**config.mk**
```make
export PLATFORM = asap7
export DESIGN_NAME = truth_table_sequencer
export DESIGN_NICKNAME = d
export VERILOG_FILES = /design/src/rtl/truth_table_sequencer.sv
export SDC_FILE = /design/constraint.sdc
export NUM_CORES = 1
export LEC_CHECK = 0
export BUFFER_PORTS_ARGS = -buffer_cell BUFx2_ASAP7_75t_R
export CORE_ASPECT_RATIO = 1.25
export CORE_MARGIN = 3
export CORE_UTILIZATION = 45
export CORNER = TC
export DETAILED_ROUTE_END_ITERATION = 8
export PLACE_DENSITY = 0.65
export SLEW_MARGIN = 20
export SYNTH_ARGS = -nofsm -noshare
export SYNTH_HDL_FRONTEND = slang
export SYNTH_SLANG_ARGS = --single-unit
export TNS_END_PERCENT = 20
```
**constraint.sdc**
```tcl
# times in ps, capacitances in fF
create_clock -name clk -period 340 [get_ports clk]
set_input_delay 0 -clock clk [delete_from_list [all_inputs] [get_ports clk]]
set_output_delay 0 -clock clk [all_outputs]
set_load 10 [all_outputs]
```
**src/rtl/truth_table_sequencer.sv**
```systemverilog
// truth_table_sequencer: walks all eight {a,b,c} input vectors of a 3-input
// combinational unit, holds each vector for SETTLE_CYCLES+1 cycles, captures
// the unit's p/q responses and compares them against latched expectations.
module truth_table_sequencer #(
  parameter int SETTLE_CYCLES = 2
) (
  input  logic       clk,
  input  logic       rst_n,
  input  logic       start,
  input  logic       abort,
  input  logic [7:0] expect_p,
  input  logic [7:0] expect_q,
  output logic       dut_a,
  output logic       dut_b,
  output logic       dut_c,
  input  logic       dut_p,
  input  logic       dut_q,
  output logic       busy,
  output logic       done,
  output logic       pass,
  output logic [7:0] table_p,
  output logic [7:0] table_q,
  output logic [7:0] fail_mask
);

  typedef enum logic [1:0] {
    IDLE = 2'd0,
    RUN  = 2'd1,
    DONE = 2'd2
  } state_t;

  state_t     r_state;
  logic [2:0] r_idx;
  logic [3:0] r_cnt;
  logic [2:0] r_vec;
  logic [7:0] r_expP;
  logic [7:0] r_expQ;
  logic [7:0] r_tableP;
  logic [7:0] r_tableQ;
  logic [7:0] r_failMask;
  logic       r_busy;
  logic       r_done;
  logic       r_pass;

  logic [7:0] w_tablePNext;
  logic [7:0] w_tableQNext;
  logic [7:0] w_failNext;
  logic       w_sampleNow;

  assign w_sampleNow = (r_cnt == 4'(SETTLE_CYCLES));

  // Tables as they will look once the current vector's response is written, so the final verdict includes the last sample.
  always_comb begin
    w_tablePNext        = r_tableP;
    w_tableQNext        = r_tableQ;
    w_tablePNext[r_idx] = dut_p;
    w_tableQNext[r_idx] = dut_q;
    w_failNext          = (w_tablePNext ^ r_expP) | (w_tableQNext ^ r_expQ);
  end

  // Sequencer FSM: vector stepping, settle counting, capture and registered status outputs.
  always_ff @(posedge clk or negedge rst_n) begin
    if (!rst_n) begin
      r_state    <= IDLE;
      r_idx      <= 3'd0;
      r_cnt      <= 4'd0;
      r_vec      <= 3'd0;
      r_expP     <= 8'h00;
      r_expQ     <= 8'h00;
      r_tableP   <= 8'h00;
      r_tableQ   <= 8'h00;
      r_failMask <= 8'h00;
      r_busy     <= 1'b0;
      r_done     <= 1'b0;
      r_pass     <= 1'b0;
    end else begin
      case (r_state)
        IDLE: begin
          r_done <= 1'b0;
          if (start) begin
            r_state    <= RUN;
            r_idx      <= 3'd0;
            r_cnt      <= 4'd0;
            r_vec      <= 3'd0;
            r_expP     <= expect_p;
            r_expQ     <= expect_q;
            r_tableP   <= 8'h00;
            r_tableQ   <= 8'h00;
            r_failMask <= 8'h00;
            r_pass     <= 1'b0;
            r_busy     <= 1'b1;
          end
        end
        RUN: begin
          if (abort) begin
            r_state <= IDLE;
            r_idx   <= 3'd0;
            r_cnt   <= 4'd0;
            r_vec   <= 3'd0;
            r_busy  <= 1'b0;
          end else if (w_sampleNow) begin
            r_tableP <= w_tablePNext;
            r_tableQ <= w_tableQNext;
            if (r_idx == 3'd7) begin
              r_state    <= DONE;
              r_idx      <= 3'd0;
              r_cnt      <= 4'd0;
              r_vec      <= 3'd0;
              r_busy     <= 1'b0;
              r_done     <= 1'b1;
              r_failMask <= w_failNext;
              r_pass     <= (w_failNext == 8'h00);
            end else begin
              r_idx <= r_idx + 3'd1;
              r_vec <= r_idx + 3'd1;
              r_cnt <= 4'd0;
            end
          end else begin
            r_cnt <= r_cnt + 4'd1;
          end
        end
        DONE: begin
          r_state <= IDLE;
          r_done  <= 1'b0;
        end
        default: begin
          r_state <= IDLE;
          r_busy  <= 1'b0;
          r_done  <= 1'b0;
          r_vec   <= 3'd0;
        end
      endcase
    end
  end

  assign dut_a     = r_vec[2];
  assign dut_b     = r_vec[1];
  assign dut_c     = r_vec[0];
  assign busy      = r_busy;
  assign done      = r_done;
  assign pass      = r_pass;
  assign table_p   = r_tableP;
  assign table_q   = r_tableQ;
  assign fail_mask = r_failMask;

endmodule

```
== Word-level counts from Yosys, hierarchy flattened ==
Cells that the tools add are included.

* Logic and storage cells: 87
* Register bits: 55
* Input port bits: 22
* Output and inout bits: 30

* Mux-type cells: 44
* Reduce and logical (&&, ||, !) cells: 13
* $add $sub $neg: 2
* Magnitude comparators: 2
* Equal/unequal tests: 10
* Bitwise operators: 4

{| class="wikitable"
|+ Operators by type and width
! kind !! count
|-
| $mux W8 || 8
|-
| $pmux W8 S2 || 3
|-
| $bwmux W8 || 2
|-
| $xor A8 B8 Y8 || 2
|-
| $mux W1 || 13
|-
| $mux W3 || 4
|-
| $mux W4 || 3
|-
| $reduce_and A3 Y1 || 4
|-
| $pmux W3 S3 || 1
|-
| $logic_not A8 Y1 || 1
|-
| $mux W2 || 4
|-
| $ne A2 B2 Y1 const B || 4
|-
| $or A8 B8 Y8 || 1
|-
| $pmux W4 S2 || 1
|-
| $reduce_and A4 Y1 || 2
|-
| $ne A3 B3 Y1 const B || 2
|-
| $pmux W3 S2 || 1
|-
| $reduce_and A5 Y1 || 1
|-
| $add A4 B1 Y4 const B || 1
|-
| $eq A4 B2 Y1 const B || 1
|-
| $lt A3 B4 Y1 const B || 1
|-
| $pmux W2 S2 || 1
|-
| $reduce_and A2 Y1 || 2
|-
| $add A3 B1 Y3 const B || 1
|-
| other kinds (11) || 11
|}

== Depth between registers and ports, before layout ==
Gate-level depths: netlist (run 1).

* Word-level depth: 12
* Depth in mapped cells: 8
* Gate-level depth less buffers: 6

== Least setup slack after synthesis (run 1) ==
Ideal clock, no wire load.

* Kind: reg-to-reg
* Start point: register r_idx[0]
* End point: register r_pass (netlist: pass)
* Stages on the path, launching flop included: 7
* Data required time: 321.0 ps
* Setup time: 19.0 ps
* Buffers on the path: 1
* Clock period less this slack: 283.7 ps
* Arrival time: 264.7 ps
* Slack: 56.3 ps
* Path through: DFFASRHQNx1 BUFx3 OR4x1 OA21x2 XOR2x2 AND4x1 AO31x2

* Word-level cells in the longest chain between the ends: 12
* Elaborated cells between the ends (all ways): 18
* Classes of those cells: order compare: 2; eq/ne: 2; mux: 8; bitwise: 3; reduce/logical: 3

{| class="wikitable"
|+ Ends and longest elaborated chain
! element !! RTL line !! text
|-
| start: declaration || 33 || <nowiki>logic [2:0] r_idx;</nowiki>
|-
| start signal: assignment || 114 || <nowiki>r_idx <= r_idx + 3'd1;</nowiki>
|-
| $lt A3 B4 Y1 (not written as such) or $ge A3 B1 Y1 (tied branches) || 56, 57 ||
|-
| $logic_and A1 B1 Y1 (not written as such) || 56, 57 ||
|-
| $mux W1 (not written as such) || 56, 57 ||
|-
| $demux W1 S3 || 56, 57 ||
|-
| $bwmux W8 (on tied branches) || 56, 57 ||
|-
| $xor A8 B8 Y8 || 58 || <nowiki>w_failNext = (w_tablePNext ^ r_expP) | (w_tableQNext ^ r_expQ);</nowiki>
|-
| $or A8 B8 Y8 || 58 ||
|-
| $logic_not A8 Y1 || 112 || <nowiki>r_pass <= (w_failNext == 8'h00);</nowiki>
|-
| $mux W1 || 104 || <nowiki>if (r_idx == 3'd7) begin</nowiki>
|-
| $mux W1 || 101 || <nowiki>end else if (w_sampleNow) begin</nowiki>
|-
| $mux W1 || 95 || <nowiki>if (abort) begin</nowiki>
|-
| $pmux W1 S2 || 77 || <nowiki>case (r_state)</nowiki>
|-
| end signal: assignment || 112 ||
|-
| end: declaration || 43 || <nowiki>logic r_pass;</nowiki>
|}

Parallel ways exist; a longest one is shown, timed or not. The select of a mux whose other input is x is not followed.
A chain may end at the register's enable or synchronous reset.

== Worst setup path in the final report (run 1) ==
* Start point: register r_cnt[1]
* End point: register r_failMask[6] (netlist: fail_mask[6])

* Word-level cells in the longest chain between the ends: 3

{| class="wikitable"
|+ Ends and longest elaborated chain
! element !! RTL line !! text
|-
| start: declaration || 34 || <nowiki>logic [3:0] r_cnt;</nowiki>
|-
| start signal: assignment || 119 || <nowiki>r_cnt <= r_cnt + 4'd1;</nowiki>
|-
| $eq A4 B2 Y1 || 50 || <nowiki>assign w_sampleNow = (r_cnt == 4'(SETTLE_CYCLES));</nowiki>
|-
| $ne A2 B2 Y1 (no line) || - ||
|-
| $reduce_and A5 Y1 (no line) || - ||
|-
| end signal: assignment || 111 || <nowiki>r_failMask <= w_failNext;</nowiki>
|-
| end: declaration || 40 || <nowiki>logic [7:0] r_failMask;</nowiki>
|}

No other way between the ends.

==> flow_summary.toml, run 1 <==
[outcome]
outcome = "complete, no violations"

[drt]
wl_per_cell_um = 1.923
first_iter_violations = 86
wl_um = 1098
detail_route.drc_violations = 0
ant_nets = 0
detailedRoute.firstPassIterationCount = 4
num_vias = 3632
avgViaCountPerCell = 6.361

[power]
p_comb_share_pct = 40.3
power_density_nw_per_um2 = 7912
p_sw_uw = 182.2
clkPwrFrac_pct = 23.6
worst_ir_drop_vdd_mv = 3.530
seq_power_share_pct = 36.1
internal_power_uw = 292.0
p_leak_uw = 0.04383
p_sw_share_pct = 38.42

[sta]
fmax_mhz = 3259
setup_violations = 0
fin_tns_setup_ps = 0
relSlewSlack_pct = 60.64
skew_ps = 3.883
maxSlewViolCount = 0
hold_slack_ps = 1.117
tightest_slew_ps = 125.9
timing.final.crit_share_pct = 90.24
setup_ws_ps = 33.18
period_needed_ps = 306.8
rsz0062_at_grt = "false"
hold_violations = 0

[logic_synthesis]
synth-seq-area-share_pct = 45.12
synthTopCellsByArea = "DFFASRHQNx1 (45%), AO21x1 (7.6%), INVx1 (4.3%)"
synth_cell_types = 39
avgSynthCellArea_um2 = 0.1439
ys_warn_count = 1
synth.top_cell.area_share_pct = 45.12
postSynthCellCount = 321
ys_ff_latch = 55
syn-cell-area_um2 = 46.20
synth_top_area_cell = "DFFASRHQNx1"

[cells_and_area]
multi_input_area_um2 = 21.27
synthToLayoutAreaGrowth_pct = 29.73
seqCellArea_um2 = 20.85
design_area_um2 = 59.94
n_antenna_cell = 0
drive_gt1_share_pct = 37.63
fin_util_pct = 60.04
layout.nets = 510
fill_cells = 564

[critical_path]
path_buf_inv = 3
slowest_stage = "DFFASRHQNx1"
cp-end-kind = "register"
crit_top_cell = "AOI21x1"
critPathMaxStageDelay_ps = 73
cp_max_fo = 7
cp_cell_sequence = "INVx1 > AND4x1 > BUFx3 > AOI21x1 > AOI21x1 > BUFx6f > OAI22x1"
crit_family = "compound AO/OA/AOI/OAI gates"
worstPathRequired_ps = 395
path_class = "reg2reg"
cp-start-kind = "register"
crit_arrival_ps = 362

[clock_tree]
clk-insertion-delay-late_ps = 60
cts_resized = 0
hold_buffers = 58
clock-sinks = 55
cts_buffers = 5
cts_setup_buffers = 0
cts_root_buf = "BUFx4"
clockBufferDepth = 2
h-tree-depth = 2
cts_tree = "built"
clk_pin_slew_worst_paths_ps = 31

[floorplan]
rows = 41
die_h_um = 17.33
start_util_pct = 46.28
die_w_um = 15.06
io-pin-count = 52
dieArea_um2 = 261.0
core_um2 = 99.83

[placement]
place_congestion = 0.5541
place_ws_ps = 43.99
place.detailed.hpwl_um = 804.3
dpl_cell_area_um2 = 53.89
port_buffers = 51

[global_route]
grt_max_degree = 56
grt_pass1_vias = 3345
global_route.usage.total_pct = 5.012
grt_pass1_wl_um = 1696
grt_overflow = 0

[hold_path]
min_path_type = "in2async"

[flow_run]
maxCapViolCount = 0
## power by group through the flow
stage,clock network (uW),registers (uW),logic [uW]
after floorplan,0,173,146
after global placement,0,176,165
after detailed placement,0,176,166
after CTS,113,172,187
after global routing,118,173,200
final,112,171,191
## registers in the layout (all words and copies together) (netlist names)
name,count
r_expQ,8
r_state,2
r_vec,3
table_q,8
busy,1
r_cnt,4
pass,1
done,1
fail_mask,8
r_idx,3
table_p,8
r_expP,8
## per-stage QoR
step	instances	total power [uW]
after global placement	500	340.4
after detailed placement	500	342.2
after CTS	566	471.4
after global routing	571	490.8
after floorplan	375	319.1
final	571	474.2
## Yosys cell counts
master and number:
OAI21x1 8, BUFx4f 1, AND5x1 1, DFFASRHQNx1 55, OR4x1 11, OA22x2 1, OR3x1 11, AOI21x1 4
XOR2x1 4, NAND2x1 9, BUFx3 4, OAI22x1 9, OR2x2 5, XNOR2x2 3, AND2x2 3, BUFx2 12
NOR2x1 21, INVx2 3, AO31x2 1, NOR2x2 2, AND3x4 1, OA21x2 14, AND3x2 1, TIEHIx1 1
NAND3x1 2, AND3x1 9, BUFx12f 1, AO21x1 40, NOR3x2 1, NOR3x1 1, AO32x1 15, AND4x1 4
AND2x4 2, OA211x2 7, AOI211x1 1, XOR2x2 5, NAND2x2 1, BUFx6f 2, INVx1 45
## metal layers
layer	wire (um)	track usage, %	share of wire (%)	vias to the layer above
M7	0	0	0	-
M6	0	0	0	0
M5	49	1.666	4.5	0
M4	107	1.900	9.7	39
M3	567	10.55	52	207
M2	373	10.20	34	2014
M1	-	-	-	1372
## final timing paths
kind / end / startpoint / slack, ps / depth (start not counted)
min reg2reg: r_vec[0] / r_vec[0] / 56 / 1
max in group asynchronous: r_cnt[0] / rst_n / 312 / 5
min: r_expQ[3] / rst_n / 1 / 5
min in group clk: table_q[7] / dut_q / 5 / 4
max reg2reg: fail_mask[6] / r_cnt[1] / 33 / 7
max: fail_mask[6] / r_cnt[1] / 33 / 7
## cell families after synthesis
family          share of synthesized area [%]
compound gates                          23.29
xor+xnor                                4.292
buf+inv                                 8.741
flops                                   45.12
other cells                           0.09467
simple gates                            18.46
## final cells by class
| type | count | share of cell area (%) |
|---|---|---|
| multi-input combinational | 197 | 35.49 |
| clock buffer | 7 | 1.484 |
| tie | 55 | 4.014 |
| timing repair buffer | 126 | 16.54 |
| sequential | 55 | 34.78 |
| tap | 82 | 3.989 |
| clock inverter | 1 | 0.1216 |
| inverter | 48 | 3.576 |
## cell usage in the layout (no fill, tap or decap), drive strengths merged, types with 10 or more instances in the layout
| cell type | instances |
|---|---|
| AND3 | 11 |
| AO21 | 40 |
| AO32 | 15 |
| BUF | 133 |
| DFFASRHQN | 55 |
| INV | 49 |
| NAND2 | 10 |
| NOR2 | 23 |
| OA21 | 14 |
| OR3 | 11 |
| OR4 | 11 |
| TIEHI | 55 |
## worst register-to-register path, stage by stage (launching register included)
cell and delay [ps]:
DFFASRHQNx1 73, INVx1 22, AND4x1 43, BUFx3 29, AOI21x1 27, AOI21x1 57, BUFx6f 38, OAI22x1 13
(Power assumes the default switching activity.)
==> inputs of run 2 (changes only) <==
CORE_MARGIN = 0.5   (was 3)
CTS_BUF_LIST = BUFx8_ASAP7_75t_R   (was unset)
==> run 2 against run 1 <==
Effect of this change: first-iteration DRC count decreased by 27%; global-route usage is 4.4 points higher; clock skew decreased by 0.57 ps; wire length fell by 17%; die area shrank 52%; power is 2.8% lower; sequential cell count did not move; critical path depth fell by 1; largest power group unchanged.
==> flow_summary.toml, run 2 (synthesis gave the netlist of run 1 again) <==
[outcome]
outcome = "complete, no violations"

[drt]
detailedRoute.firstPassIterationCount = 4
wl_per_cell_um = 1.670
detail_route.drc_violations = 0
num_vias = 3447
ant_nets = 0
first_iter_violations = 63
wl_um = 915
avgViaCountPerCell = 6.290

[cells_and_area]
n_antenna_cell = 0
drive_gt1_share_pct = 34.55
final_common_cell = "BUFx2"
instances_no_fill = 548
synthToLayoutAreaGrowth_pct = 25.88
design_area_um2 = 58.16
fin_util_pct = 58.26
fill_cells = 554
layout.nets = 487
final_cell_mix = "BUFx2 (92), DFFASRHQNx1 (55), TIEHIx1 (55)"

[global_route]
grt_pass1_wl_um = 1477
grt_overflow = 0
global_route.usage.total_pct = 9.445
grt_pass1_vias = 3128
grt_max_degree = 56

[hold_path]
min_path_type = "in2reg"
hold_depth = 4

[critical_path]
path_class = "reg2reg"
cp.depth = 6
critPathMaxStageDelay_ps = 70
cp-start-kind = "register"
reg2regPathDepth = 6
worstPathRequired_ps = 371
crit_arrival_ps = 346
crit_family = "simple AND/OR/NAND/NOR gates"
cp-end-kind = "register"
slowest_stage = "DFFASRHQNx1"
cp_cell_sequence = "INVx1 > AND4x1 > AND2x4 > NAND2x1 > AO21x1 > OAI21x1"
path_buf_inv = 1
cp_max_fo = 12

[floorplan]
core_um2 = 99.83
dieArea_um2 = 124.1
die_w_um = 10.06
die_h_um = 12.33
io-pin-count = 52
rows = 41
start_util_pct = 46.28

[sta]
period_needed_ps = 315.4
skew_ps = 3.317
fin_tns_setup_ps = 0
timing.final.crit_share_pct = 92.77
relSlewSlack_pct = 56.52
fmax_mhz = 3170
tightest_slew_ps = 139.1
maxSlewViolCount = 0
rsz0062_at_grt = "false"
setup_violations = 0
hold_violations = 0

[clock_tree]
clock-sinks = 55
cts_tree = "built"
clockBufferDepth = 2
cts_buffers = 5
cts_setup_buffers = 0
hold_buffers = 37
cts_resized = 0
cts_root_buf = "BUFx8"
h-tree-depth = 2
clk-insertion-delay-late_ps = 50
clk_pin_slew_worst_paths_ps = 19

[placement]
port_buffers = 51
placed_cells = 497
place_congestion = 0.5850
dpl_cell_area_um2 = 53.57
place.detailed.hpwl_um = 652.8

[power]
worst_ir_drop_vdd_mv = 3.269
p_leak_uw = 0.04166
power_density_nw_per_um2 = 7927

[flow_run]
maxCapViolCount = 0
[run 2: cell types whose count changed in the layout (fill, tap and decap cells not counted), sizes merged]
cell  change
INV       +2
BUF      -25
[run 2: cell type report]
class	count	area (um2)	share of cell area, %
multi-input combinational	197	21.27	36.58
sequential	55	20.85	35.85
timing repair buffer	103	8.048	13.84
tie	55	2.406	4.136
tap	82	2.391	4.111
inverter	48	2.143	3.685
clock buffer	5	0.8748	1.504
clock inverter	3	0.1750	0.3008
[run 2: report_power, final]
group | switching [uW] | leakage [uW] | total, uW | internal (uW)
combinational | 96.2 | 0.0320 | 176 | 79.6
sequential | 19.7 | 0.00836 | 171 | 152
clock | 61.1 | 0.00135 | 114 | 52.7
total | 177 | 0.0417 | 461 | 284
[run 2: path summary, 6_finish.rpt]
| kind | start | to | slack, ps |
|---|---|---|---|
| setup reg to reg | r_cnt[1] | fail_mask[3] | 25 |
| hold / removal | expect_p[1] | r_expP[1] | 3 |
| max in group asynchronous | rst_n | table_p[0] | 273 |
| setup / recovery | r_cnt[1] | fail_mask[3] | 25 |
| hold reg to reg | fail_mask[3] | fail_mask[3] | 56 |
| min in group asynchronous | rst_n | r_expP[5] | 8 |
[run 2: worst register-to-register path, stage by stage (launching register included)]
cell and delay [ps]:
DFFASRHQNx1 70, INVx1 24, AND4x1 60, AND2x4 40, NAND2x1 51, AO21x1 43
OAI21x1 9
[run 2: routing by layer]
layer	vias up	global-route usage, %	wire, um
M1	1325	-	-
M6	0	0	0
M4	38	1.862	57
M3	151	19.91	476
M7	-	0	0
M5	0	3.139	36
M2	1933	21.35	345
[run 2: metrics by stage]
stage	hold slack [ps]	setup WS [ps]	total power, uW
finish	3.099	24.59	461.0
global route	2.407	16.96	478.1
CTS	1.650	28.36	460.3
detailed placement	24.73	25.60	339.8
global placement	24.51	31.44	338.8
floorplan	-21.16	56.28	319.1
==> inputs of run 3 (changes only) <==
PLACE_DENSITY = 0.67   (was 0.65)
clock period = 275 ps   (was 340 ps; I/O delays follow)
==> run 3 against run 2 <==
Effect of this change: non-clock buffer count grew 32; final cell count grew 5.8%; combinational power grew 42%; critical path depth grew 1; worst setup slack lost 31 ps; the flow now finishes with violations (setup timing); maximum frequency grew 12%; sequential power grew 24%.
==> flow_summary.toml, run 3 (synthesis gave the netlist of run 1 again) <==
[outcome]
outcome = "finished with violations"
violations = "setup timing"

[cells_and_area]
final_common_cell = "BUFx2"
layout.nets = 519
synthToLayoutAreaGrowth_pct = 32.69
final_cell_mix = "BUFx2 (92), DFFASRHQNx1 (55), TIEHIx1 (55)"
n_antenna_cell = 0
fill_cells = 574
drive_gt1_share_pct = 38.96

[floorplan]
rows = 41
die_h_um = 12.33
dieArea_um2 = 124.1
io-pin-count = 52
die_w_um = 10.06
core_um2 = 99.83
start_util_pct = 46.28

[flow_run]
maxCapViolCount = 0

[placement]
place.detailed.hpwl_um = 691.5
port_buffers = 51
place_congestion = 0.5637

[clock_tree]
h-tree-depth = 2
clk-insertion-delay-late_ps = 50
cts_tree = "built"
clockBufferDepth = 2
clk_pin_slew_worst_paths_ps = 21
clock-sinks = 55
cts_root_buf = "BUFx8"
cts_buffers = 5

[critical_path]
cp_max_fo = 5
critPathMaxStageDelay_ps = 73
worstPathRequired_ps = 309
path_class = "reg2reg"
crit_arrival_ps = 315
cp-start-kind = "register"
cp_cell_sequence = "BUFx3 > NAND2x2 > OR3x1 > OA21x2 > XNOR2x2 > AND5x1 > AO31x2"
cp-end-kind = "register"
slowest_stage = "DFFASRHQNx1"

[sta]
setup_ws_ps = -6.591
setup_violations = 3
hold_violations = 0
period_needed_ps = 281.6
skew_ps = 3.170
timing.final.crit_share_pct = 102.4
maxSlewViolCount = 0
fmax_mhz = 3551
relSlewSlack_pct = 64.99
rsz0062_at_grt = "true"
fin_tns_setup_ps = -17.20
tightest_slew_ps = 112.0

[drt]
ant_nets = 0
wl_per_cell_um = 1.567
detailedRoute.firstPassIterationCount = 3
avgViaCountPerCell = 6.045
wl_um = 909
first_iter_violations = 61
num_vias = 3506
detail_route.drc_violations = 0

[global_route]
grt_pass1_wl_um = 1489
grt_max_degree = 36
grt_pass1_vias = 3255
top_usage_layer = "M2"
gr-usage-m3_pct = 20.53
global_route.usage.total_pct = 9.409
m2_usage_pct = 21.21
grt_overflow = 0
grt_use_m4_pct = 1.829

[power]
worst_ir_drop_vdd_mv = 4.265
p_leak_uw = 0.04778
power_density_nw_per_um2 = 10010
p_total_uw = 613.8

[hold_path]
min_path_type = "in2reg"
run 3: per-layer routing:
metal	vias up	wire [um]
M7	-	0
M6	0	0
M5	0	21
M4	33	57
M3	159	496
M2	1925	335
M1	1389	-
run 3: path summary, 6_finish.rpt:
path / from / to / slack (ps) / cells past startpoint
hold / removal: expect_q[2] / r_expQ[2] / 2 / 4
min in group asynchronous: rst_n / r_idx[2] / 12 / 5
setup / recovery: r_idx[0] / pass / -7 / 7
max in group asynchronous: rst_n / pass / 217 / 5
hold reg to reg: fail_mask[4] / fail_mask[4] / 55 / 1
setup reg to reg: r_idx[0] / pass / -7 / 7
run 3: layout make-up:
type	instances	area, um2	area share [%]
tie cells	55	2.406	3.924
clock inverters	2	0.1312	0.2140
well taps	82	2.391	3.900
inverters	48	2.172	3.543
flip-flops and latches	55	20.85	34.01
clock buffers	6	1.050	1.712
multi-input cells	197	21.37	34.86
repair buffers	135	10.94	17.84
run 3: worst max-delay path, delay by kind of cell (launching register included):
| kind | cells | cell delay, ps |
|---|---|---|
| DFF | 1 | 73 |
| xor gates and xnor gates | 1 | 29 |
| and+or+nand+nor | 3 | 88 |
| buffers and inverters | 1 | 34 |
| AOI/OAI and AO/OA | 2 | 40 |
run 3: timing repair:
item,4_1_cts,5_1_grt
hold endpoints to repair,49,0
hold buffers,41,0
cloned,0,0
pin swaps,1,3
setup endpoints to repair,9,12
gates resized for setup,8,1
setup buffers,2,3
run 3: power by group:
part / switching (uW) / internal (uW) / total [uW]
clock network: 74.9 / 76.8 / 152
logic: 125 / 125 / 250
registers: 24.4 / 187 / 212
run 3: per-stage QoR:
step                util [%]  hold slack (ps)  instance area, um2  setup WS, ps  std cells
finish                 61.41            1.600               61.31        -6.591        580
global route           61.41            1.840               61.31        -13.47        580
CTS                    61.14            2.467               61.03        -8.233        577
detailed placement     56.43            21.49               56.34        -11.14        526
global placement       56.43            20.73               56.34        -8.431        526
floorplan                  -           -21.16               48.57        -8.223        375
